The PDK used here is ASAP7 with modified .lib files: the timing, capacitance and power values were changed, while the .lef, .gds and wire RC files are unchanged. All results below are for the modified .lib, and differ from what the original PDK gives.

===== src/rtl/snitch_icache_pkg.sv =====
// Shared configuration and types for the L0-to-L1 instruction refill path.
package snitch_icache_pkg;

  typedef struct packed {
    int unsigned NR_PORTS;
    int unsigned PENDING;
    int unsigned FETCH_AW;
    int unsigned LINE_WIDTH;
  } config_t;

  localparam config_t DefaultCfg = '{
    NR_PORTS:   4,
    PENDING:    4,
    FETCH_AW:   32,
    LINE_WIDTH: 128
  };

  // Each L0 owns a demand bit and a prefetch bit in the requester ID.
  localparam int unsigned RefillIdW = 2 * DefaultCfg.NR_PORTS;

  // One in-flight refill: the line address and every L0 waiting for it.
  typedef struct packed {
    logic                         vld;
    logic [DefaultCfg.FETCH_AW-1:0] addr;
    logic [RefillIdW-1:0]         idmask;
  } refill_entry_t;

  // Index width that stays legal for a single-element range.
  function automatic int unsigned idx_width(int unsigned n);
    return (n > 1) ? $clog2(n) : 1;
  endfunction

endpackage


===== src/rtl/snitch_icache_refill_table.sv =====
// In-flight refill table: address match for coalescing, lowest-free
// allocation, and release on the L1 response handshake.
module snitch_icache_refill_table
  import snitch_icache_pkg::*;
#(
  parameter int unsigned FETCH_AW = DefaultCfg.FETCH_AW,
  parameter int unsigned ID_WIDTH = RefillIdW,
  parameter int unsigned PENDING  = DefaultCfg.PENDING,
  localparam int unsigned IdxW    = idx_width(PENDING)
) (
  input  logic                clk_i,
  input  logic                rst_ni,
  input  logic [FETCH_AW-1:0] lookup_addr_i,
  input  logic [ID_WIDTH-1:0] lookup_id_i,
  output logic                hit_o,
  output logic                free_avail_o,
  output logic [IdxW-1:0]     alloc_idx_o,
  input  logic                merge_i,
  input  logic                alloc_i,
  input  logic [IdxW-1:0]     rsp_idx_i,
  input  logic                free_i,
  output logic                rsp_vld_o,
  output logic [ID_WIDTH-1:0] rsp_idmask_o
);

  logic [PENDING-1:0]  vld_q;
  logic [FETCH_AW-1:0] addr_q   [PENDING];
  logic [ID_WIDTH-1:0] idmask_q [PENDING];
  logic [PENDING-1:0]  match;
  logic [IdxW-1:0]     hit_idx;

  // An entry released this cycle no longer absorbs new requesters.
  for (genvar gi = 0; gi < PENDING; gi++) begin : g_match
    assign match[gi] = vld_q[gi] && (addr_q[gi] == lookup_addr_i) &&
                       !(free_i && (rsp_idx_i == IdxW'(gi)));
  end

  assign hit_o        = |match;
  assign free_avail_o = ~&vld_q;
  assign rsp_vld_o    = vld_q[rsp_idx_i];
  assign rsp_idmask_o = vld_q[rsp_idx_i] ? idmask_q[rsp_idx_i] : '0;

  // Encode the matching entry and the lowest-numbered free entry.
  always_comb begin
    hit_idx     = '0;
    alloc_idx_o = '0;
    for (int e = 0; e < PENDING; e++) begin
      if (match[e]) hit_idx = IdxW'(e);
    end
    for (int e = PENDING - 1; e >= 0; e--) begin
      if (!vld_q[e]) alloc_idx_o = IdxW'(e);
    end
  end

  // Table update: free on response, fill on allocate, OR in merged IDs.
  always_ff @(posedge clk_i or negedge rst_ni) begin
    if (!rst_ni) begin
      vld_q <= '0;
      for (int e = 0; e < PENDING; e++) begin
        addr_q[e]   <= '0;
        idmask_q[e] <= '0;
      end
    end else begin
      if (free_i) vld_q[rsp_idx_i] <= 1'b0;
      if (alloc_i) begin
        vld_q[alloc_idx_o]    <= 1'b1;
        addr_q[alloc_idx_o]   <= lookup_addr_i;
        idmask_q[alloc_idx_o] <= lookup_id_i;
      end
      if (merge_i) idmask_q[hit_idx] <= idmask_q[hit_idx] | lookup_id_i;
    end
  end

  // Addresses of live entries are unique, so at most one can match.
  assert property (@(posedge clk_i) disable iff (!rst_ni) $onehot0(match));

endmodule


===== src/rtl/snitch_icache_refill_merge.sv =====
// Refill front-end: round-robin over the L0 ports, coalesce duplicate line
// requests, issue one L1 lookup per new line and broadcast the response.
module snitch_icache_refill_merge
  import snitch_icache_pkg::*;
#(
  parameter int unsigned NR_PORTS   = DefaultCfg.NR_PORTS,
  parameter int unsigned FETCH_AW   = DefaultCfg.FETCH_AW,
  parameter int unsigned LINE_WIDTH = DefaultCfg.LINE_WIDTH,
  parameter int unsigned ID_WIDTH   = 2 * NR_PORTS,
  parameter int unsigned PENDING    = DefaultCfg.PENDING,
  localparam int unsigned IdxW      = idx_width(PENDING),
  localparam int unsigned PortW     = idx_width(NR_PORTS)
) (
  input  logic                               clk_i,
  input  logic                               rst_ni,
  input  logic [NR_PORTS-1:0][FETCH_AW-1:0]  in_req_addr_i,
  input  logic [NR_PORTS-1:0][ID_WIDTH-1:0]  in_req_id_i,
  input  logic [NR_PORTS-1:0]                in_req_valid_i,
  output logic [NR_PORTS-1:0]                in_req_ready_o,
  output logic [LINE_WIDTH-1:0]              in_rsp_data_o,
  output logic                               in_rsp_error_o,
  output logic [ID_WIDTH-1:0]                in_rsp_id_o,
  output logic [NR_PORTS-1:0]                in_rsp_valid_o,
  input  logic [NR_PORTS-1:0]                in_rsp_ready_i,
  output logic [FETCH_AW-1:0]                out_req_addr_o,
  output logic [IdxW-1:0]                    out_req_id_o,
  output logic                               out_req_valid_o,
  input  logic                               out_req_ready_i,
  input  logic [LINE_WIDTH-1:0]              out_rsp_data_i,
  input  logic                               out_rsp_error_i,
  input  logic [IdxW-1:0]                    out_rsp_id_i,
  input  logic                               out_rsp_valid_i,
  output logic                               out_rsp_ready_o
);

  logic [PortW-1:0]    rr_q, gnt_idx;
  logic                gnt_valid, hit, free_avail, merge, alloc, req_hs;
  logic [IdxW-1:0]     alloc_idx;
  logic                out_valid_q;
  logic [FETCH_AW-1:0] out_addr_q;
  logic [IdxW-1:0]     out_id_q;
  logic                rsp_vld, rsp_free;
  logic [ID_WIDTH-1:0] rsp_idmask;
  logic [NR_PORTS-1:0] rsp_tgt;

  // Round-robin grant: first valid port at or after the pointer.
  always_comb begin
    logic [PortW-1:0] cand;
    cand      = '0;
    gnt_valid = 1'b0;
    gnt_idx   = '0;
    for (int off = NR_PORTS - 1; off >= 0; off--) begin
      cand = PortW'((int'(rr_q) + off) % NR_PORTS);
      if (in_req_valid_i[cand]) begin
        gnt_valid = 1'b1;
        gnt_idx   = cand;
      end
    end
  end

  // A new line may only claim the output register if it is free or draining.
  assign merge  = gnt_valid & hit;
  assign alloc  = gnt_valid & ~hit & free_avail & (~out_valid_q | out_req_ready_i);
  assign req_hs = merge | alloc;

  snitch_icache_refill_table #(
    .FETCH_AW (FETCH_AW),
    .ID_WIDTH (ID_WIDTH),
    .PENDING  (PENDING)
  ) i_table (
    .clk_i         (clk_i),
    .rst_ni        (rst_ni),
    .lookup_addr_i (in_req_addr_i[gnt_idx]),
    .lookup_id_i   (in_req_id_i[gnt_idx]),
    .hit_o         (hit),
    .free_avail_o  (free_avail),
    .alloc_idx_o   (alloc_idx),
    .merge_i       (merge),
    .alloc_i       (alloc),
    .rsp_idx_i     (out_rsp_id_i),
    .free_i        (rsp_free),
    .rsp_vld_o     (rsp_vld),
    .rsp_idmask_o  (rsp_idmask)
  );

  // Per-port request ready and response fan-out from the entry's ID mask.
  for (genvar gi = 0; gi < NR_PORTS; gi++) begin : g_port
    assign in_req_ready_o[gi] = req_hs && (gnt_idx == PortW'(gi));
    assign rsp_tgt[gi]        = |rsp_idmask[2*gi +: 2];
    assign in_rsp_valid_o[gi] = out_rsp_valid_i & rsp_tgt[gi];
  end

  // Untargeted ports never hold back the response; stale ones drain freely.
  assign out_rsp_ready_o = &(~rsp_tgt | in_rsp_ready_i);
  assign rsp_free        = out_rsp_valid_i & out_rsp_ready_o & rsp_vld;
  assign in_rsp_data_o   = out_rsp_data_i;
  assign in_rsp_error_o  = out_rsp_error_i;
  assign in_rsp_id_o     = rsp_idmask;

  assign out_req_addr_o  = out_addr_q;
  assign out_req_id_o    = out_id_q;
  assign out_req_valid_o = out_valid_q;

  // Grant pointer moves past the winner on handshake; output register holds
  // an allocated line until L1 takes it.
  always_ff @(posedge clk_i or negedge rst_ni) begin
    if (!rst_ni) begin
      rr_q        <= '0;
      out_valid_q <= 1'b0;
      out_addr_q  <= '0;
      out_id_q    <= '0;
    end else begin
      if (req_hs) begin
        rr_q <= (gnt_idx == PortW'(NR_PORTS - 1)) ? '0 : gnt_idx + PortW'(1);
      end
      if (alloc) begin
        out_valid_q <= 1'b1;
        out_addr_q  <= in_req_addr_i[gnt_idx];
        out_id_q    <= alloc_idx;
      end else if (out_req_ready_i) begin
        out_valid_q <= 1'b0;
      end
    end
  end

  for (genvar gi = 0; gi < NR_PORTS; gi++) begin : g_id_chk
    assert property (@(posedge clk_i) disable iff (!rst_ni)
      in_req_valid_i[gi] |-> $onehot(in_req_id_i[gi]));
  end

  assert property (@(posedge clk_i) disable iff (!rst_ni)
    (out_valid_q && !out_req_ready_i) |=>
      (out_valid_q && $stable(out_addr_q) && $stable(out_id_q)));

endmodule

===== config.mk =====
export PLATFORM = asap7
export DESIGN_NAME = snitch_icache_refill_merge
export DESIGN_NICKNAME = d
export VERILOG_FILES = /design/src/rtl/snitch_icache_pkg.sv /design/src/rtl/snitch_icache_refill_table.sv /design/src/rtl/snitch_icache_refill_merge.sv
export SDC_FILE = /design/constraint.sdc
export NUM_CORES = 1
export LEC_CHECK = 0
export BUFFER_PORTS_ARGS = -buffer_cell BUFx4_ASAP7_75t_R
export CORE_MARGIN = 1
export CORE_UTILIZATION = 55
export CORNER = WC
export CTS_CLUSTER_DIAMETER = 8
export DETAILED_ROUTE_END_ITERATION = 16
export PLACE_DENSITY = 0.91
export SETUP_SLACK_MARGIN = 50.0
export SLEW_MARGIN = 15
export SYNTH_ARGS = -nofsm -noshare
export SYNTH_HDL_FRONTEND = slang
export SYNTH_SLANG_ARGS = --single-unit
export WC_NLDM_LIB_FILES = /design/modified/asap7sc7p5t_AO_RVT_SS_nldm_211120.lib /design/modified/asap7sc7p5t_INVBUF_RVT_SS_nldm_220122.lib /design/modified/asap7sc7p5t_OA_RVT_SS_nldm_211120.lib /design/modified/asap7sc7p5t_SIMPLE_RVT_SS_nldm_211120.lib /design/modified/asap7sc7p5t_SEQ_RVT_SS_nldm_220123.lib

===== constraint.sdc =====
# times in ps, capacitances in fF
create_clock -name clk_i -period 1870 [get_ports clk_i]
set_input_delay 280.5 -clock clk_i [delete_from_list [all_inputs] [get_ports clk_i]]
set_output_delay 280.5 -clock clk_i [all_outputs]
set_load 1 [all_outputs]

===== asap7_excerpts/config.mk =====
# Excerpt of asap7/config.mk
# The design's config.mk overrides what is set with ?=.
export DONT_USE_CELLS          = *x1p*_ASAP7* *xp*_ASAP7*
export DONT_USE_CELLS          += SDF* ICG*
export IO_PLACER_H             ?= M4
export IO_PLACER_V             ?= M5
export MIN_ROUTING_LAYER       ?= M2
export MIN_CLK_ROUTING_LAYER   ?= M4
export MAX_ROUTING_LAYER       ?= M7

===== asap7_excerpts/tech.lef =====
# Excerpt of asap7/lef/asap7_tech_1x_201209.lef
LAYER M1
  TYPE ROUTING ;
  DIRECTION VERTICAL ;
  PITCH 0.036 ;
  WIDTH 0.018 ;
END M1
LAYER M2
  TYPE ROUTING ;
  DIRECTION HORIZONTAL ;
  WIDTH 0.018 ;
  PITCH 0.045 0.036 ;
END M2
LAYER M3
  TYPE ROUTING ;
  DIRECTION VERTICAL ;
  PITCH 0.036 ;
  WIDTH 0.018 ;
END M3
LAYER M4
  TYPE ROUTING ;
  DIRECTION HORIZONTAL ;
  PITCH 0.048 ;
  WIDTH 0.024 ;
END M4
LAYER M5
  TYPE ROUTING ;
  DIRECTION VERTICAL ;
  PITCH 0.048 ;
  WIDTH 0.024 ;
END M5
LAYER M6
  TYPE ROUTING ;
  DIRECTION HORIZONTAL ;
  PITCH 0.064 ;
  WIDTH 0.032 ;
END M6
LAYER M7
  TYPE ROUTING ;
  DIRECTION VERTICAL ;
  PITCH 0.064 ;
  WIDTH 0.032 ;
  TYPE ROUTING ;
  DIRECTION VERTICAL ;
END M7
# Excerpt of asap7/lef/asap7sc7p5t_28_R_1x_220121a.lef
SITE asap7sc7p5t
  CLASS CORE ;
  SIZE 0.054 BY 0.270 ;
END asap7sc7p5t

===== asap7_excerpts/setRC.tcl =====
# Excerpt of asap7/setRC.tcl
# Resistance in kohm and capacitance in fF, per um of wire. Final timing uses extracted values instead.
set_layer_rc -layer M2 -resistance 4.62311E-02 -capacitance 1.84542E-01
set_layer_rc -layer M3 -resistance 3.63251E-02 -capacitance 1.53955E-01
set_layer_rc -layer M4 -resistance 2.03083E-02 -capacitance 1.89434E-01
set_layer_rc -layer M5 -resistance 1.93005E-02 -capacitance 1.71593E-01
set_layer_rc -layer M6 -resistance 1.18619E-02 -capacitance 1.76146E-01
set_layer_rc -layer M7 -resistance 1.25311E-02 -capacitance 1.47030E-01
set_wire_rc -signal -resistance 3.23151E-02 -capacitance 1.73323E-01
set_wire_rc -clock -resistance 5.13971E-02 -capacitance 1.44549E-01

===== asap7_excerpts/modified/cells.lib =====
/* modified .lib: these are not the original PDK's values */
/* An excerpt, not the whole library; the values are the modified ones that the flow read. It holds,
   for a selection of cell families, the type with the most instances after synthesis of run 1. Some
   cells of the worst setup path after synthesis of run 1 are included. Delay tables are given for
   some arcs of that path, cut to the rows and columns near its slews and loads. Where several
   tables fit an arc's edges, the slowest sets its delay; tables that set no delay on this path are
   left out. Further tables are examples, with their first few index points only. All files have the
   units and conditions of the first. Everything else is left out. */
/* /design/modified/asap7sc7p5t_AO_RVT_SS_nldm_211120.lib (modified) */
library (asap7sc7p5t_AO_RVT_SS_nldm_211120) {
  delay_model : table_lookup;
  capacitive_load_unit (1,ff);
  leakage_power_unit : "1pW";
  time_unit : "1ps";
  voltage_unit : "1V";
  nom_voltage : 0.63;
  lu_table_template (delay_template_7x7_x1) {
    variable_1 : input_net_transition;
    variable_2 : total_output_net_capacitance;
  }
  power_lut_template (power_template_7x7_x1) {
    variable_1 : input_transition_time;
    variable_2 : total_output_net_capacitance;
  }
  cell (AO21x1_ASAP7_75t_R) {
    area : 0.08748;
    leakage_power () {
      value : 1834.91;
    }
    pin (Y) {
      direction : output;
      function : "(A1 * A2) + (B)";
      internal_power () {
        related_pin : "B";
        when : "(!A1 * !A2)";
        rise_power (power_template_7x7_x1) {
          index_1 ("5, 10, 20");
          index_2 ("0.72, 1.44");
          values ( \
            "0.0908241, 0.0938036", \
            "0.0881933, 0.091288", \
            "0.0833561, 0.0860944" \
          );
        }
      }
    }
    pin (A1) {
      direction : input;
      capacitance : 0.529941;
      rise_capacitance : 0.529941;
      fall_capacitance : 0.522272;
    }
    pin (A2) {
      direction : input;
      capacitance : 0.5441;
      rise_capacitance : 0.543854;
      fall_capacitance : 0.5441;
    }
    pin (B) {
      direction : input;
      capacitance : 0.545015;
      rise_capacitance : 0.541101;
      fall_capacitance : 0.545015;
    }
  }
  cell (AO33x2_ASAP7_75t_R) {
    area : 0.1458;
    pin (Y) {
      direction : output;
      function : "(A1 * A2 * A3) + (B1 * B2 * B3)";
      timing () {
        related_pin : "B2";
        timing_sense : positive_unate;
        timing_type : combinational;
        when : "(A1 * A2 * !A3 * B1 * B3)";
        cell_fall (delay_template_7x7_x1) {
          index_1 ("20, 40, 80");
          index_2 ("1.44, 2.88");
          values ( \
            "105.505, 116.481", \
            "115.305, 126.284", \
            "137.089, 148.008" \
          );
        }
      }
    }
    pin (A1) {
      direction : input;
      capacitance : 0.470873;
      rise_capacitance : 0.468158;
      fall_capacitance : 0.470873;
    }
    pin (A2) {
      direction : input;
      capacitance : 0.406926;
      rise_capacitance : 0.406926;
      fall_capacitance : 0.403939;
    }
    pin (A3) {
      direction : input;
      capacitance : 0.441638;
      rise_capacitance : 0.441638;
      fall_capacitance : 0.437135;
    }
    pin (B1) {
      direction : input;
      capacitance : 0.504854;
      rise_capacitance : 0.504854;
      fall_capacitance : 0.5048;
    }
    pin (B2) {
      direction : input;
      capacitance : 0.445366;
      rise_capacitance : 0.445366;
      fall_capacitance : 0.440179;
    }
    pin (B3) {
      direction : input;
      capacitance : 0.466727;
      rise_capacitance : 0.466727;
      fall_capacitance : 0.460661;
    }
  }
}
/* /design/modified/asap7sc7p5t_INVBUF_RVT_SS_nldm_220122.lib (modified) */
library (asap7sc7p5t_INVBUF_RVT_SS_nldm_211120) {
  lu_table_template (delay_template_7x7_x1) {
    variable_1 : input_net_transition;
    variable_2 : total_output_net_capacitance;
  }
  power_lut_template (power_template_7x7_x1) {
    variable_1 : input_transition_time;
    variable_2 : total_output_net_capacitance;
  }
  cell (BUFx2_ASAP7_75t_R) {
    area : 0.0729;
    leakage_power () {
      value : 1716.17;
    }
    pin (Y) {
      direction : output;
      function : "A";
      timing () {
        related_pin : "A";
        timing_sense : positive_unate;
        timing_type : combinational;
        cell_fall (delay_template_7x7_x1) {
          index_1 ("20, 40, 80, 160");
          index_2 ("1.44, 2.88, 5.76");
          values ( \
            "40.2092, 45.8805, 55.5188", \
            "48.7868, 54.4675, 64.0674", \
            "62.325, 68.3822, 78.3516", \
            "80.0255, 86.732, 97.224" \
          );
        }
      }
      internal_power () {
        related_pin : "A";
        rise_power (power_template_7x7_x1) {
          index_1 ("5, 10");
          index_2 ("1.44, 2.88, 5.76");
          values ( \
            "0.130087, 0.136012, 0.140649", \
            "0.128289, 0.134016, 0.138702" \
          );
        }
      }
    }
    pin (A) {
      direction : input;
      capacitance : 0.400135;
      rise_capacitance : 0.400135;
      fall_capacitance : 0.400036;
    }
  }
  cell (BUFx6f_ASAP7_75t_R) {
    area : 0.1458;
    pin (Y) {
      direction : output;
      function : "A";
      timing () {
        related_pin : "A";
        timing_sense : positive_unate;
        timing_type : combinational;
        cell_fall (delay_template_7x7_x1) {
          index_1 ("20, 40");
          index_2 ("5.76, 11.52");
          values ( \
            "39.2749, 46.1625", \
            "47.6974, 54.5489" \
          );
        }
      }
    }
    pin (A) {
      direction : input;
      capacitance : 0.8842;
      rise_capacitance : 0.8842;
      fall_capacitance : 0.883236;
    }
  }
  cell (INVx1_ASAP7_75t_R) {
    area : 0.04374;
    leakage_power () {
      value : 756.659;
    }
    pin (Y) {
      direction : output;
      function : "!A";
      timing () {
        related_pin : "A";
        timing_sense : negative_unate;
        timing_type : combinational;
        cell_rise (delay_template_7x7_x1) {
          index_1 ("5, 10");
          index_2 ("0.72, 1.44, 2.88");
          values ( \
            "11.4264, 16.8168, 27.4605", \
            "13.4613, 18.8889, 29.5448" \
          );
        }
      }
    }
    pin (A) {
      direction : input;
      capacitance : 0.4688;
      rise_capacitance : 0.4688;
      fall_capacitance : 0.468271;
    }
  }
}
/* /design/modified/asap7sc7p5t_OA_RVT_SS_nldm_211120.lib (modified) */
library (asap7sc7p5t_OA_RVT_SS_nldm_211120) {
  lu_table_template (delay_template_7x7_x1) {
    variable_1 : input_net_transition;
    variable_2 : total_output_net_capacitance;
  }
  cell (OA211x2_ASAP7_75t_R) {
    area : 0.11664;
    leakage_power () {
      value : 2873.24;
    }
    pin (Y) {
      direction : output;
      function : "(A1 * B * C) + (A2 * B * C)";
    }
    pin (A1) {
      direction : input;
      capacitance : 0.38464;
      rise_capacitance : 0.382546;
      fall_capacitance : 0.38464;
    }
    pin (A2) {
      direction : input;
      capacitance : 0.409193;
      rise_capacitance : 0.409193;
      fall_capacitance : 0.40881;
    }
    pin (B) {
      direction : input;
      capacitance : 0.310201;
      rise_capacitance : 0.310201;
      fall_capacitance : 0.305945;
    }
    pin (C) {
      direction : input;
      capacitance : 0.318883;
      rise_capacitance : 0.318883;
      fall_capacitance : 0.313029;
    }
  }
  cell (OAI21x1_ASAP7_75t_R) {
    area : 0.11664;
    pin (Y) {
      direction : output;
      function : "(!A1 * !A2) + (!B)";
      timing () {
        related_pin : "A2";
        timing_sense : negative_unate;
        timing_type : combinational;
        cell_rise (delay_template_7x7_x1) {
          index_1 ("40, 80");
          index_2 ("1.44, 2.88, 5.76");
          values ( \
            "26.573, 35.6001, 52.7751", \
            "33.0404, 43.7425, 62.3549" \
          );
        }
      }
    }
    pin (A1) {
      direction : input;
      capacitance : 0.874004;
      rise_capacitance : 0.874004;
      fall_capacitance : 0.865708;
    }
    pin (A2) {
      direction : input;
      capacitance : 0.743212;
      rise_capacitance : 0.743212;
      fall_capacitance : 0.741624;
    }
    pin (B) {
      direction : input;
      capacitance : 0.992426;
      rise_capacitance : 0.991644;
      fall_capacitance : 0.992426;
    }
  }
}
/* /design/modified/asap7sc7p5t_SIMPLE_RVT_SS_nldm_211120.lib (modified) */
library (asap7sc7p5t_SIMPLE_RVT_SS_nldm_211120) {
  lu_table_template (delay_template_7x7_x1) {
    variable_1 : input_net_transition;
    variable_2 : total_output_net_capacitance;
  }
  cell (AND3x1_ASAP7_75t_R) {
    area : 0.08748;
    leakage_power () {
      value : 1568.11;
    }
    pin (Y) {
      direction : output;
      function : "(A * B * C)";
      timing () {
        related_pin : "C";
        timing_sense : positive_unate;
        timing_type : combinational;
        cell_rise (delay_template_7x7_x1) {
          index_1 ("80, 160");
          index_2 ("0.72, 1.44");
          values ( \
            "59.6499, 67.283", \
            "71.4031, 79.3934" \
          );
        }
      }
    }
    pin (A) {
      direction : input;
      capacitance : 0.598048;
      rise_capacitance : 0.59628;
      fall_capacitance : 0.598048;
    }
    pin (B) {
      direction : input;
      capacitance : 0.557135;
      rise_capacitance : 0.557135;
      fall_capacitance : 0.547163;
    }
    pin (C) {
      direction : input;
      capacitance : 0.556274;
      rise_capacitance : 0.556274;
      fall_capacitance : 0.544374;
    }
  }
  cell (NAND2x1_ASAP7_75t_R) {
    area : 0.08748;
    leakage_power () {
      value : 907.711;
    }
    pin (Y) {
      direction : output;
      function : "(!A) + (!B)";
      timing () {
        related_pin : "A";
        timing_sense : negative_unate;
        timing_type : combinational;
        cell_rise (delay_template_7x7_x1) {
          index_1 ("5, 10");
          index_2 ("0.72, 1.44, 2.88");
          values ( \
            "23.0972, 30.421, 44.76", \
            "25.6342, 33.0209, 47.4194" \
          );
        }
      }
    }
    pin (A) {
      direction : input;
      capacitance : 1.06363;
      rise_capacitance : 1.06363;
      fall_capacitance : 1.02628;
    }
    pin (B) {
      direction : input;
      capacitance : 1.06311;
      rise_capacitance : 1.063;
      fall_capacitance : 1.06311;
    }
  }
  cell (NOR2x1_ASAP7_75t_R) {
    area : 0.08748;
    leakage_power () {
      value : 1650.09;
    }
    pin (Y) {
      direction : output;
      function : "(!A * !B)";
      timing () {
        related_pin : "A";
        timing_sense : negative_unate;
        timing_type : combinational;
        cell_rise (delay_template_7x7_x1) {
          index_1 ("5, 10");
          index_2 ("0.72, 1.44");
          values ( \
            "13.3869, 17.851", \
            "14.9537, 19.4509" \
          );
        }
      }
    }
    pin (A) {
      direction : input;
      capacitance : 0.761566;
      rise_capacitance : 0.739605;
      fall_capacitance : 0.761566;
    }
    pin (B) {
      direction : input;
      capacitance : 0.77408;
      rise_capacitance : 0.77408;
      fall_capacitance : 0.772684;
    }
  }
  cell (OR3x1_ASAP7_75t_R) {
    area : 0.08748;
    leakage_power () {
      value : 1430.07;
    }
    pin (Y) {
      direction : output;
      function : "(A) + (B) + (C)";
    }
    pin (A) {
      direction : input;
      capacitance : 0.648031;
      rise_capacitance : 0.648031;
      fall_capacitance : 0.647158;
    }
    pin (B) {
      direction : input;
      capacitance : 0.602866;
      rise_capacitance : 0.595085;
      fall_capacitance : 0.602866;
    }
    pin (C) {
      direction : input;
      capacitance : 0.60348;
      rise_capacitance : 0.592938;
      fall_capacitance : 0.60348;
    }
  }
  cell (OR4x1_ASAP7_75t_R) {
    area : 0.10206;
    pin (Y) {
      direction : output;
      function : "(A) + (B) + (C) + (D)";
      timing () {
        related_pin : "D";
        timing_sense : positive_unate;
        timing_type : combinational;
        cell_fall (delay_template_7x7_x1) {
          index_1 ("40, 80");
          index_2 ("1.44, 2.88, 5.76");
          values ( \
            "102.441, 117.37, 142.115", \
            "110.674, 125.658, 150.546" \
          );
        }
      }
    }
    pin (A) {
      direction : input;
      capacitance : 0.653706;
      rise_capacitance : 0.653706;
      fall_capacitance : 0.650381;
    }
    pin (B) {
      direction : input;
      capacitance : 0.601658;
      rise_capacitance : 0.594108;
      fall_capacitance : 0.601658;
    }
    pin (C) {
      direction : input;
      capacitance : 0.596907;
      rise_capacitance : 0.587577;
      fall_capacitance : 0.596907;
    }
    pin (D) {
      direction : input;
      capacitance : 0.619436;
      rise_capacitance : 0.608043;
      fall_capacitance : 0.619436;
    }
  }
  cell (TIEHIx1_ASAP7_75t_R) {
    area : 0.04374;
    leakage_power () {
      value : 1.11723;
    }
    pin (H) {
      direction : output;
      function : "1";
    }
  }
  cell (XNOR2x2_ASAP7_75t_R) {
    area : 0.16038;
    leakage_power () {
      value : 3345.56;
    }
    pin (Y) {
      direction : output;
      function : "(A * B) + (!A * !B)";
      timing () {
        related_pin : "A";
        timing_sense : positive_unate;
        timing_type : combinational;
        when : "B";
        cell_rise (delay_template_7x7_x1) {
          index_1 ("5, 10, 20");
          index_2 ("1.44, 2.88, 5.76");
          values ( \
            "41.8937, 49.6252, 62.9838", \
            "43.6323, 51.3665, 64.7265", \
            "47.059, 54.779, 68.1431" \
          );
        }
      }
    }
    pin (A) {
      direction : input;
      capacitance : 0.811972;
      rise_capacitance : 0.811239;
      fall_capacitance : 0.811972;
    }
    pin (B) {
      direction : input;
      capacitance : 0.772912;
      rise_capacitance : 0.772912;
      fall_capacitance : 0.696283;
    }
  }
}
/* /design/modified/asap7sc7p5t_SEQ_RVT_SS_nldm_220123.lib (modified) */
library (asap7sc7p5t_SEQ_RVT_SS_nldm_220123) {
  lu_table_template (delay_template_7x7) {
    variable_1 : input_net_transition;
    variable_2 : total_output_net_capacitance;
  }
  power_lut_template (passive_power_template_7x1) {
    variable_1 : input_transition_time;
  }
  cell (DFFASRHQNx1_ASAP7_75t_R) {
    area : 0.37908;
    leakage_power () {
      value : 4484.92;
    }
    pin (QN) {
      direction : output;
      function : "IQN";
      timing () {
        related_pin : "CLK";
        timing_sense : non_unate;
        timing_type : rising_edge;
        cell_rise (delay_template_7x7) {
          index_1 ("5, 10, 20");
          index_2 ("0.72, 1.44, 2.88");
          values ( \
            "68.6241, 76.0231, 88.2922", \
            "70.3003, 77.7127, 89.9783", \
            "73.684, 81.1035, 93.3706" \
          );
        }
      }
    }
    pin (CLK) {
      direction : input;
      capacitance : 0.433982;
      rise_capacitance : 0.433982;
      fall_capacitance : 0.433396;
      internal_power () {
        when : "(!D * !RESETN * !SETN * !QN)";
        rise_power (passive_power_template_7x1) {
          index_1 ("5, 10");
          values ( \
            "0.137974, 0.136952" \
          );
        }
      }
    }
    pin (D) {
      direction : input;
      capacitance : 0.527811;
      rise_capacitance : 0.527811;
      fall_capacitance : 0.521693;
    }
    pin (RESETN) {
      direction : input;
      capacitance : 0.704025;
      rise_capacitance : 0.704025;
      fall_capacitance : 0.701066;
    }
    pin (SETN) {
      direction : input;
      capacitance : 1.02641;
      rise_capacitance : 1.02641;
      fall_capacitance : 1.0259;
    }
    ff (IQN,IQNN) {
      clear : "!SETN";
      clocked_on : "CLK";
      next_state : "!D";
      preset : "!RESETN";
    }
  }
}

# results with the modified .lib
==> Use of the excerpt's cells after synthesis of run 1 <==
{ "synth_cells_by_type": {"columns": ["cell", "count", "total_area_um2"], "rows": [
  ["BUFx2", 247, 18.006],
  ["DFFASRHQNx1", 201, 76.195],
  ["AO21x1", 198, 17.321],
  ["INVx1", 169, 7.392],
  ["OA211x2", 148, 17.263],
  ["AND3x1", 134, 11.722],
  ["NOR2x1", 96, 8.398],
  ["OR3x1", 92, 8.048],
  ["NAND2x1", 70, 6.124],
  ["AO33x2", 61, 8.894],
  ["OAI21x1", 47, 5.482],
  ["XNOR2x2", 40, 6.415],
  ["OR4x1", 38, 3.878],
  ["BUFx6f", 5, 0.729],
  ["TIEHIx1", 1, 0.044],
  ["types not in the excerpt (27)", 354, 41.349],
  ["all cells", 1901, 237.260]
]} }

==> Slew, load and delay along the worst setup path after synthesis of run 1 <==
No wires, ideal clock.
{ "synth_launch": {"path_type": "input -> output", "input_arrival_ps": 280.5} }
{ "synth_arcs": {"columns": ["cell", "pins", "edge_in_out", "input_transition_ps", "fanout", "output_load_fF", "arc_delay_ps"], "rows": [
  ["BUFx6f", "A to Y", "rise to rise", 0.0, 8, 4.49, 25.3],
  ["AOI211x1", "A2 to Y", "rise to fall", 20.7, 9, 3.64, 86.3],
  ["BUFx2", "A to Y", "fall to fall", 139.5, 10, 4.09, 86.4],
  ["OA211x2", "A2 to Y", "fall to fall", 39.5, 1, 0.60, 51.3],
  ["OR3x1", "C to Y", "fall to fall", 19.0, 2, 1.32, 75.1],
  ["BUFx6f", "A to Y", "fall to fall", 37.6, 10, 6.84, 48.0],
  ["AO33x2", "B2 to Y", "fall to fall", 23.5, 1, 0.51, 100.2],
  ["OR5x1", "D to Y", "fall to fall", 33.3, 1, 0.60, 108.9],
  ["OR4x2", "C to Y", "fall to fall", 36.6, 8, 4.73, 133.2],
  ["OR4x1", "D to Y", "fall to fall", 67.4, 3, 2.39, 118.0],
  ["AND4x1", "A to Y", "fall to fall", 60.6, 1, 0.46, 43.5],
  ["BUFx3", "A to Y", "fall to fall", 14.8, 6, 3.38, 39.7],
  ["BUFx3", "A to Y", "fall to fall", 23.0, 10, 7.18, 52.0],
  ["BUFx2", "A to Y", "fall to fall", 37.8, 10, 5.54, 62.4],
  ["OAI21x1", "A2 to Y", "fall to rise", 42.3, 8, 5.27, 50.4],
  ["AND3x1", "C to Y", "rise to rise", 82.2, 1, 1.00, 62.9]
]} }
{ "synth_path_end": {"arrival_time_ps": 1424.0, "t_required_ps": 1589.5, "path_slack_ps": 165.5} }

# results with the modified .lib
==> results.cfg, run 1 <==
[route]
drc = 0
firstDrtPassIters = 5
wirelength_um = 8190
drt-wirelength-per-cell_um = 3.55
num_vias = 22519
via_per_inst = 9.77
ant_nets = 0
drt_iter0_markers = 1074

[clock_network]
tritoncts = built
cts_root_buf = BUFx4
post_cts_resized = 0
clockBufferDepth = 3
htreeDepth = 1
cts_setup_buffers = 0
clkTransAtPathRegs_ps = 27
clock_sinks = 201
ctsHoldBuffers = 0
clk-insertion-delay-late_ps = 189
cts-buffers-inserted = 29

[floorplan]
core_um2 = 426
ios = 484
rows = 76
fp.dieH_um = 22.8
start_util_pct = 55.8
dieArea_um2 = 518
die_x_um = 22.8

[min_path]
worst_hold_path_type = register to register
worstHoldPathCells = 2

[sta]
final-hold-violation-count = 0
post-route-period-util_pct = 94.4
fin_tns_setup_ps = 0
slew_headroom_pct = 17.9
finalMaxSlewViolations = 0
rsz0062_at_grt = false
setup_viol = 0
skew_ps = 17.4
max_freq_ghz = 0.567
period_needed_ps = 1765
tightest_slew_ps = 263

[pwr]
power_density_nw_per_um2 = 2950
vdd_ir_drop_max_mv = 0.929
p_seq_share_pct = 20.0
power_switching_mw = 0.385
power_leakage_nw = 2890
power_switching_share_pct = 48.8
internal_power_mw = 0.401
share_comb_of_total_power_pct = 68.3
p_clk_share_pct = 11.6

[setup_path]
crit_slowest_cell = OR4x2
worstRegToRegCells = 15
cp_top_family = simple AND/OR/NAND/NOR gates
path_common_cell = BUFx4
path_class = primary input to primary output
endpoint_kind = primary output
critPathLaunchType = primary input
slowest_delay_ps = 146
crit_buf_inv = 3
cp_max_fo = 29
crit_chain = BUFx4, AO21x1, OA21x2, BUFx6f, OR3x1, AO33x2, OR5x1, OR4x2, OR4x1, AND4x1, OAI21x1, AND3x1, BUFx4
arrival_ps = 1485
cp.depth = 13
cp_data_required_time_ps = 1590

[layout]
n_antenna_cell = 0
fin_nets = 2439
area_growth_pct = 12.7
final_area_um2 = 267
drive_above_1_share_pct = 33.4

[grt]
grt_start_max_net_pins = 71
grt_pass1_vias = 19320
grt.overflow.total = 0
grt_use_total_pct = 18.2
grt_first_pass_wirelength_um = 11500

[synth]
yosysWarnings = 1
yosys.area.top_type = DFFASRHQNx1
ys_seq_area_share_pct = 32.1
synth_area_leaders = DFFASRHQNx1 32%, BUFx2 7.6%, AO21x1 7.3%
yosys.area.top_type_share_pct = 32.1
synthCells = 1901
netlist_area_um2 = 237
ys_types = 42
synth_seq_cells = 201
avgSynthCellArea_um2 = 0.125

[placement]
dpl.hpwl_um = 6310
portBuffers = 225
place_area_um2 = 260
gp_congestion = 0.789

[status]
status = finished clean

[run]
drv_cap = 0
cell usage after synthesis (all sizes together):
| master | instances |
|---|---|
| BUF | 269 |
| DFFASRHQN | 201 |
| AO21 | 198 |
| INV | 172 |
| OA211 | 148 |
| AND3 | 134 |
| NOR2 | 96 |
| OR3 | 92 |
| NAND2 | 71 |
| AND2 | 67 |
| AO33 | 61 |
| OA21 | 49 |
| OAI21 | 47 |
| XNOR2 | 40 |
| AOI21 | 39 |
| OR4 | 39 |
| OR5 | 38 |
| AO221 | 37 |
| NOR3 | 21 |
| AO32 | 16 |
| AO22 | 10 |
| OA22 | 9 |
| OR2 | 9 |
| AND4 | 8 |
| AND5 | 6 |
| AOI211 | 6 |
| AOI221 | 3 |
| OA33 | 3 |
| OAI22 | 3 |
| XOR2 | 3 |
| AO222 | 2 |
| NAND3 | 2 |
| AOI22 | 1 |
| TIEHI | 1 |
worst register-to-register path, stage delays in order (launching register included):
cell and delay (ps):
DFFASRHQNx1 113, AND2x2 68, OAI21x1 25, OAI21x1 68, BUFx6f 91, OR3x1 152, AO33x2 146, OR5x1 112
OR4x2 146, OR4x1 131, AND4x1 60, BUFx6f 78, BUFx6f 106, NAND2x1 83, BUFx6f 65, AO21x1 71
cells in the final DEF (no fill, tap or decap), types with 6 or more instances in the layout:
cell and count:
AO22x1 9, BUFx8 26, OR3x1 92, OA22x2 9, OAI21x1 47, AOI211x1 6
AO21x1 198, NOR3x1 21, OR5x1 38, NAND2x1 70, XNOR2x2 40, AND2x2 66
AOI21x1 39, OR2x2 9, BUFx4 234, AND5x1 6, TIEHIx1 201, INVx1 169
OR4x1 38, AO221x1 36, DFFASRHQNx1 201, AO32x1 16, BUFx6f 53, NOR2x1 96
AND3x1 134, AND4x1 8, OA21x2 49, OA211x2 148, AO33x2 61
worst paths after layout:
| path | start | endpoint | slack, ps |
|---|---|---|---|
| max in group asynchronous | rst_ni | i_table.addr_q[57]$_DFFE_PN0P_ | 1527 |
| min in group asynchronous | rst_ni | i_table.idmask_q[22]$_DFF_PN0_ | 113 |
| worst min register to register | out_req_id_o[0]$_DFFE_PN0P_ | out_req_id_o[0]$_DFFE_PN0P_ | 100 |
| worst max-delay path | in_req_valid_i[2] | in_req_ready_o[0] | 105 |
| worst max register to register | rr_q[0]$_DFFE_PN0P_ | i_table.addr_q[15]$_DFFE_PN0P_ | 312 |
| worst min-delay path | out_req_id_o[0]$_DFFE_PN0P_ | out_req_id_o[0]$_DFFE_PN0P_ | 100 |
logic make-up after synthesis:
group                  after synthesis  synth area share, %
AO/OA/AOI/OAI                      632                 30.1
AND/OR/NAND/NOR                    583                 23.1
buffers and inverters              441                 11.8
flip-flops                         201                 32.1
XOR/XNOR                            43                 2.91
other                                1               0.0184
power by group through the flow:
stage          combinational [mW]  sequential (mW)  clock [mW]
2_1_floorplan               0.419            0.140           0
3_3_place_gp                0.510            0.156           0
3_5_place_dp                0.519            0.156           0
4_1_cts                     0.520            0.156      0.0901
5_1_grt                     0.547            0.159      0.0939
6_report                    0.539            0.158      0.0917
state kept, by name, indices dropped and copies added, names as in the netlist:
signal	cells
i_table.addr_q	128
i_table.idmask_q	32
i_table.vld_q	4
out_req_addr_o	32
out_req_id_o	2
out_req_valid_o	1
rr_q	2
layout make-up:
cell class | count | area [um^2]
clock inverter | 2 | 0.190
tap | 152 | 4.43
inverter | 172 | 7.57
clock buffer | 45 | 7.17
multi-input combinational | 1258 | 133
fill | 2031 | 158
timing repair buffer | 273 | 29.9
tie | 201 | 8.79
sequential | 201 | 76.2
routing by layer:
metal | wire length (um) | vias up | global-route usage, % | part of all wire (%)
M2 | 1940 | 10935 | 36.9 | 24
M1 | - | 7138 | - | -
M6 | 102 | 16 | 0.620 | 1.2
M5 | 822 | 145 | 9.88 | 10
M3 | 3450 | 3320 | 32.8 | 42
M4 | 1830 | 965 | 9.98 | 22
M7 | 46 | - | 0.943 | 0.56
stage by stage:
step / hold WS [ps] / utilization (%) / power, mW / setup WS, ps / instances
after CTS: 101 / 62.8 / 0.766 / 136 / 2302
after global routing: 107 / 62.8 / 0.800 / 101 / 2304
after detailed placement: 101 / 61.0 / 0.675 / 138 / 2255
after floorplan: 96.4 / - / 0.559 / 165 / 2101
final: 100 / 62.8 / 0.789 / 105 / 2304
after global placement: 101 / 61.0 / 0.666 / 150 / 2252
Note: power is estimated with default switching activity, not from simulation.
==> run 2: changes to the inputs <==
- ABC_AREA: not set -> 1
- CORE_UTILIZATION: 55 -> 57
# results with the modified .lib
==> results.cfg, run 2 <==
[status]
status = finished clean

[clock_network]
clock_sinks = 201
cts-buffers-inserted = 18
clk-insertion-delay-late_ps = 153
clkTransAtPathRegs_ps = 25
post_cts_resized = 0
clockBufferDepth = 3
htreeDepth = 1
cts_setup_buffers = 0
ctsHoldBuffers = 0
cts_root_buf = BUFx8
tritoncts = built

[route]
wirelength_um = 8060
ant_nets = 0
firstDrtPassIters = 5
drt-wirelength-per-cell_um = 2.62
num_vias = 23351
drt_iter0_markers = 467
via_per_inst = 7.59
drc = 0

[setup_path]
cp_top_family = buffers and inverters
endpoint_kind = primary output
slowest_delay_ps = 138
path_class = register to primary output
worstRegToRegCells = 31
cp_data_required_time_ps = 1590
path_common_cell = NOR2x1
rrSetupSlack_ps = 274
rr_endpoint = out_req_addr_o[19]$_DFFE_PN0P_
arrival_ps = 1424
critPathLaunchType = register
crit_buf_inv = 8
r2r_start = rr_q[0]$_DFFE_PN0P_
cp_max_fo = 74
crit_slowest_cell = DFFASRHQNx1

[synth]
synth_common_cells = 559 x INVx1, 509 x OAI21x1, 508 x NOR2x1
synthArstFlopShare_pct = 100
synth_area_leaders = DFFASRHQNx1 25%, OAI21x1 20%, NOR2x1 15%
synthFlopType = DFFASRHQNx1
yosysWarnings = 1
synth_seq_cells = 201
yosys.area.top_type_share_pct = 25.4
yosys.area.top_type = DFFASRHQNx1
synthCells = 2662
yosysMostFrequentCell = INVx1
avgSynthCellArea_um2 = 0.113
ys_types = 39
ys_seq_area_share_pct = 25.4
netlist_area_um2 = 300

[layout]
nFillCells = 2347
register_area_um2 = 76.2
final_common_cell = INVx1
largest_reg_flops = 128
n_antenna_cell = 0
drive_above_1_share_pct = 16.1
multi_input_area_um2 = 176
fin_nets = 3202
area_growth_pct = 10.1
final_cell_mix = 557 x INVx1, 509 x OAI21x1, 508 x NOR2x1
top_register = i_table.addr_q

[run]
drv_cap = 0

[floorplan]
rows = 84
start_util_pct = 57.8
fp.dieH_um = 24.9
dieArea_um2 = 622
ios = 484
die_x_um = 24.9
core_um2 = 519

[sta]
post-route-period-util_pct = 91.2
final-hold-violation-count = 0
fin_tns_setup_ps = 0
skew_ps = 13.7
max_freq_ghz = 0.587
finalMaxSlewViolations = 0
period_needed_ps = 1705
setup_viol = 0
tightest_slew_ps = 288
slew_headroom_pct = 10.1
rsz0062_at_grt = false

[grt]
grt.overflow.total = 0
grt_start_max_net_pins = 80
grt_pass1_vias = 21616
grt_first_pass_wirelength_um = 12000
grt_use_total_pct = 15.4

[min_path]
worstHoldPathCells = 1
worst_hold_path_type = register to register
whs_endpoint = i_table.addr_q[93]$_DFFE_PN0P_
min_from = i_table.addr_q[93]$_DFFE_PN0P_

[placement]
portBuffers = 225
dpl.hpwl_um = 6280
gp_congestion = 0.675
run 2: cell count changes after synthesis, moves of 59 or more:
cell	previous run	this run
OA211x2	148	2
AO33x2	61	0
OR3x1	92	3
NOR3x1	21	137
BUFx2	247	178
OAI21x1	47	509
NOR2x1	96	508
NAND2x1	70	205
OAI22x1	3	62
INVx1	169	559
AO21x1	198	17
AND3x1	134	15
run 2: worst reg2reg max path, delay by kind of cell, from the launching register on:
kind,cells,stage delay [ps]
AND/OR/NAND/NOR,16,525
AO/OA/AOI/OAI,4,205
flip-flops,1,138
buffers and inverters,11,694
run 2: logic make-up (layout without fill, tap and decap cells):
| logic type | Yosys count | after routing | share of synthesized area, % |
|---|---|---|---|
| AND/OR/NAND/NOR | 921 | 921 | 30.7 |
| buffers and inverters | 831 | 879 | 15.8 |
| AO/OA/AOI/OAI | 686 | 686 | 27.0 |
| flip-flops | 201 | 201 | 25.4 |
| XOR/XNOR | 22 | 22 | 1.18 |
| other | 1 | 201 | 0.0146 |
run 2: worst max-delay path by stage:
stage                        startpoint                 to  slack [ps]  depth (start not counted)
finish              rr_q[0]$_DFFE_PN0P_  in_req_ready_o[3]         165                         28
global route        rr_q[0]$_DFFE_PN0P_  in_req_ready_o[1]         130                         28
CTS                 rr_q[0]$_DFFE_PN0P_  in_req_ready_o[3]         193                         28
detailed placement    in_req_valid_i[3]  in_req_ready_o[3]         204                         28
global placement      in_req_valid_i[1]  in_req_ready_o[3]         234                         28
floorplan             in_req_valid_i[2]  in_req_ready_o[1]         516                         27
run 2: final cells by class:
type / count / area share (%)
well taps: 168 / 1.48
clock inverters: 6 / 0.433
multi-input cells: 1629 / 53.4
repair buffers: 267 / 8.98
tie cells: 201 / 2.66
clock buffers: 25 / 2.07
flip-flops and latches: 201 / 23.1
inverters: 581 / 7.92
run 2: metrics by stage:
step | hold slack (ps) | setup slack [ps] | area (um^2) | std cells | util (%)
CTS | 73.0 | 193 | 329 | 3072 | 63.3
global route | 73.9 | 130 | 330 | 3078 | 63.6
detailed placement | 72.7 | 204 | 321 | 3041 | 61.8
finish | 72.5 | 165 | 330 | 3078 | 63.6
floorplan | 69.9 | 516 | 309 | 2862 | -
global placement | 72.4 | 234 | 321 | 3041 | 61.8
run 2: routing by layer:
| layer | GRT usage (%) | vias up | wire length (um) |
|---|---|---|---|
| M7 | 0.108 | - | 6 |
| M6 | 0.850 | 6 | 55 |
| M5 | 5.46 | 100 | 508 |
| M4 | 4.83 | 492 | 1290 |
| M3 | 31.5 | 2256 | 3860 |
| M2 | 33.0 | 12118 | 2340 |
| M1 | - | 8379 | - |
Power of run 2 is not shown: default switching activity piles up to over one toggle a cycle in this logic, so the estimate is an artifact.
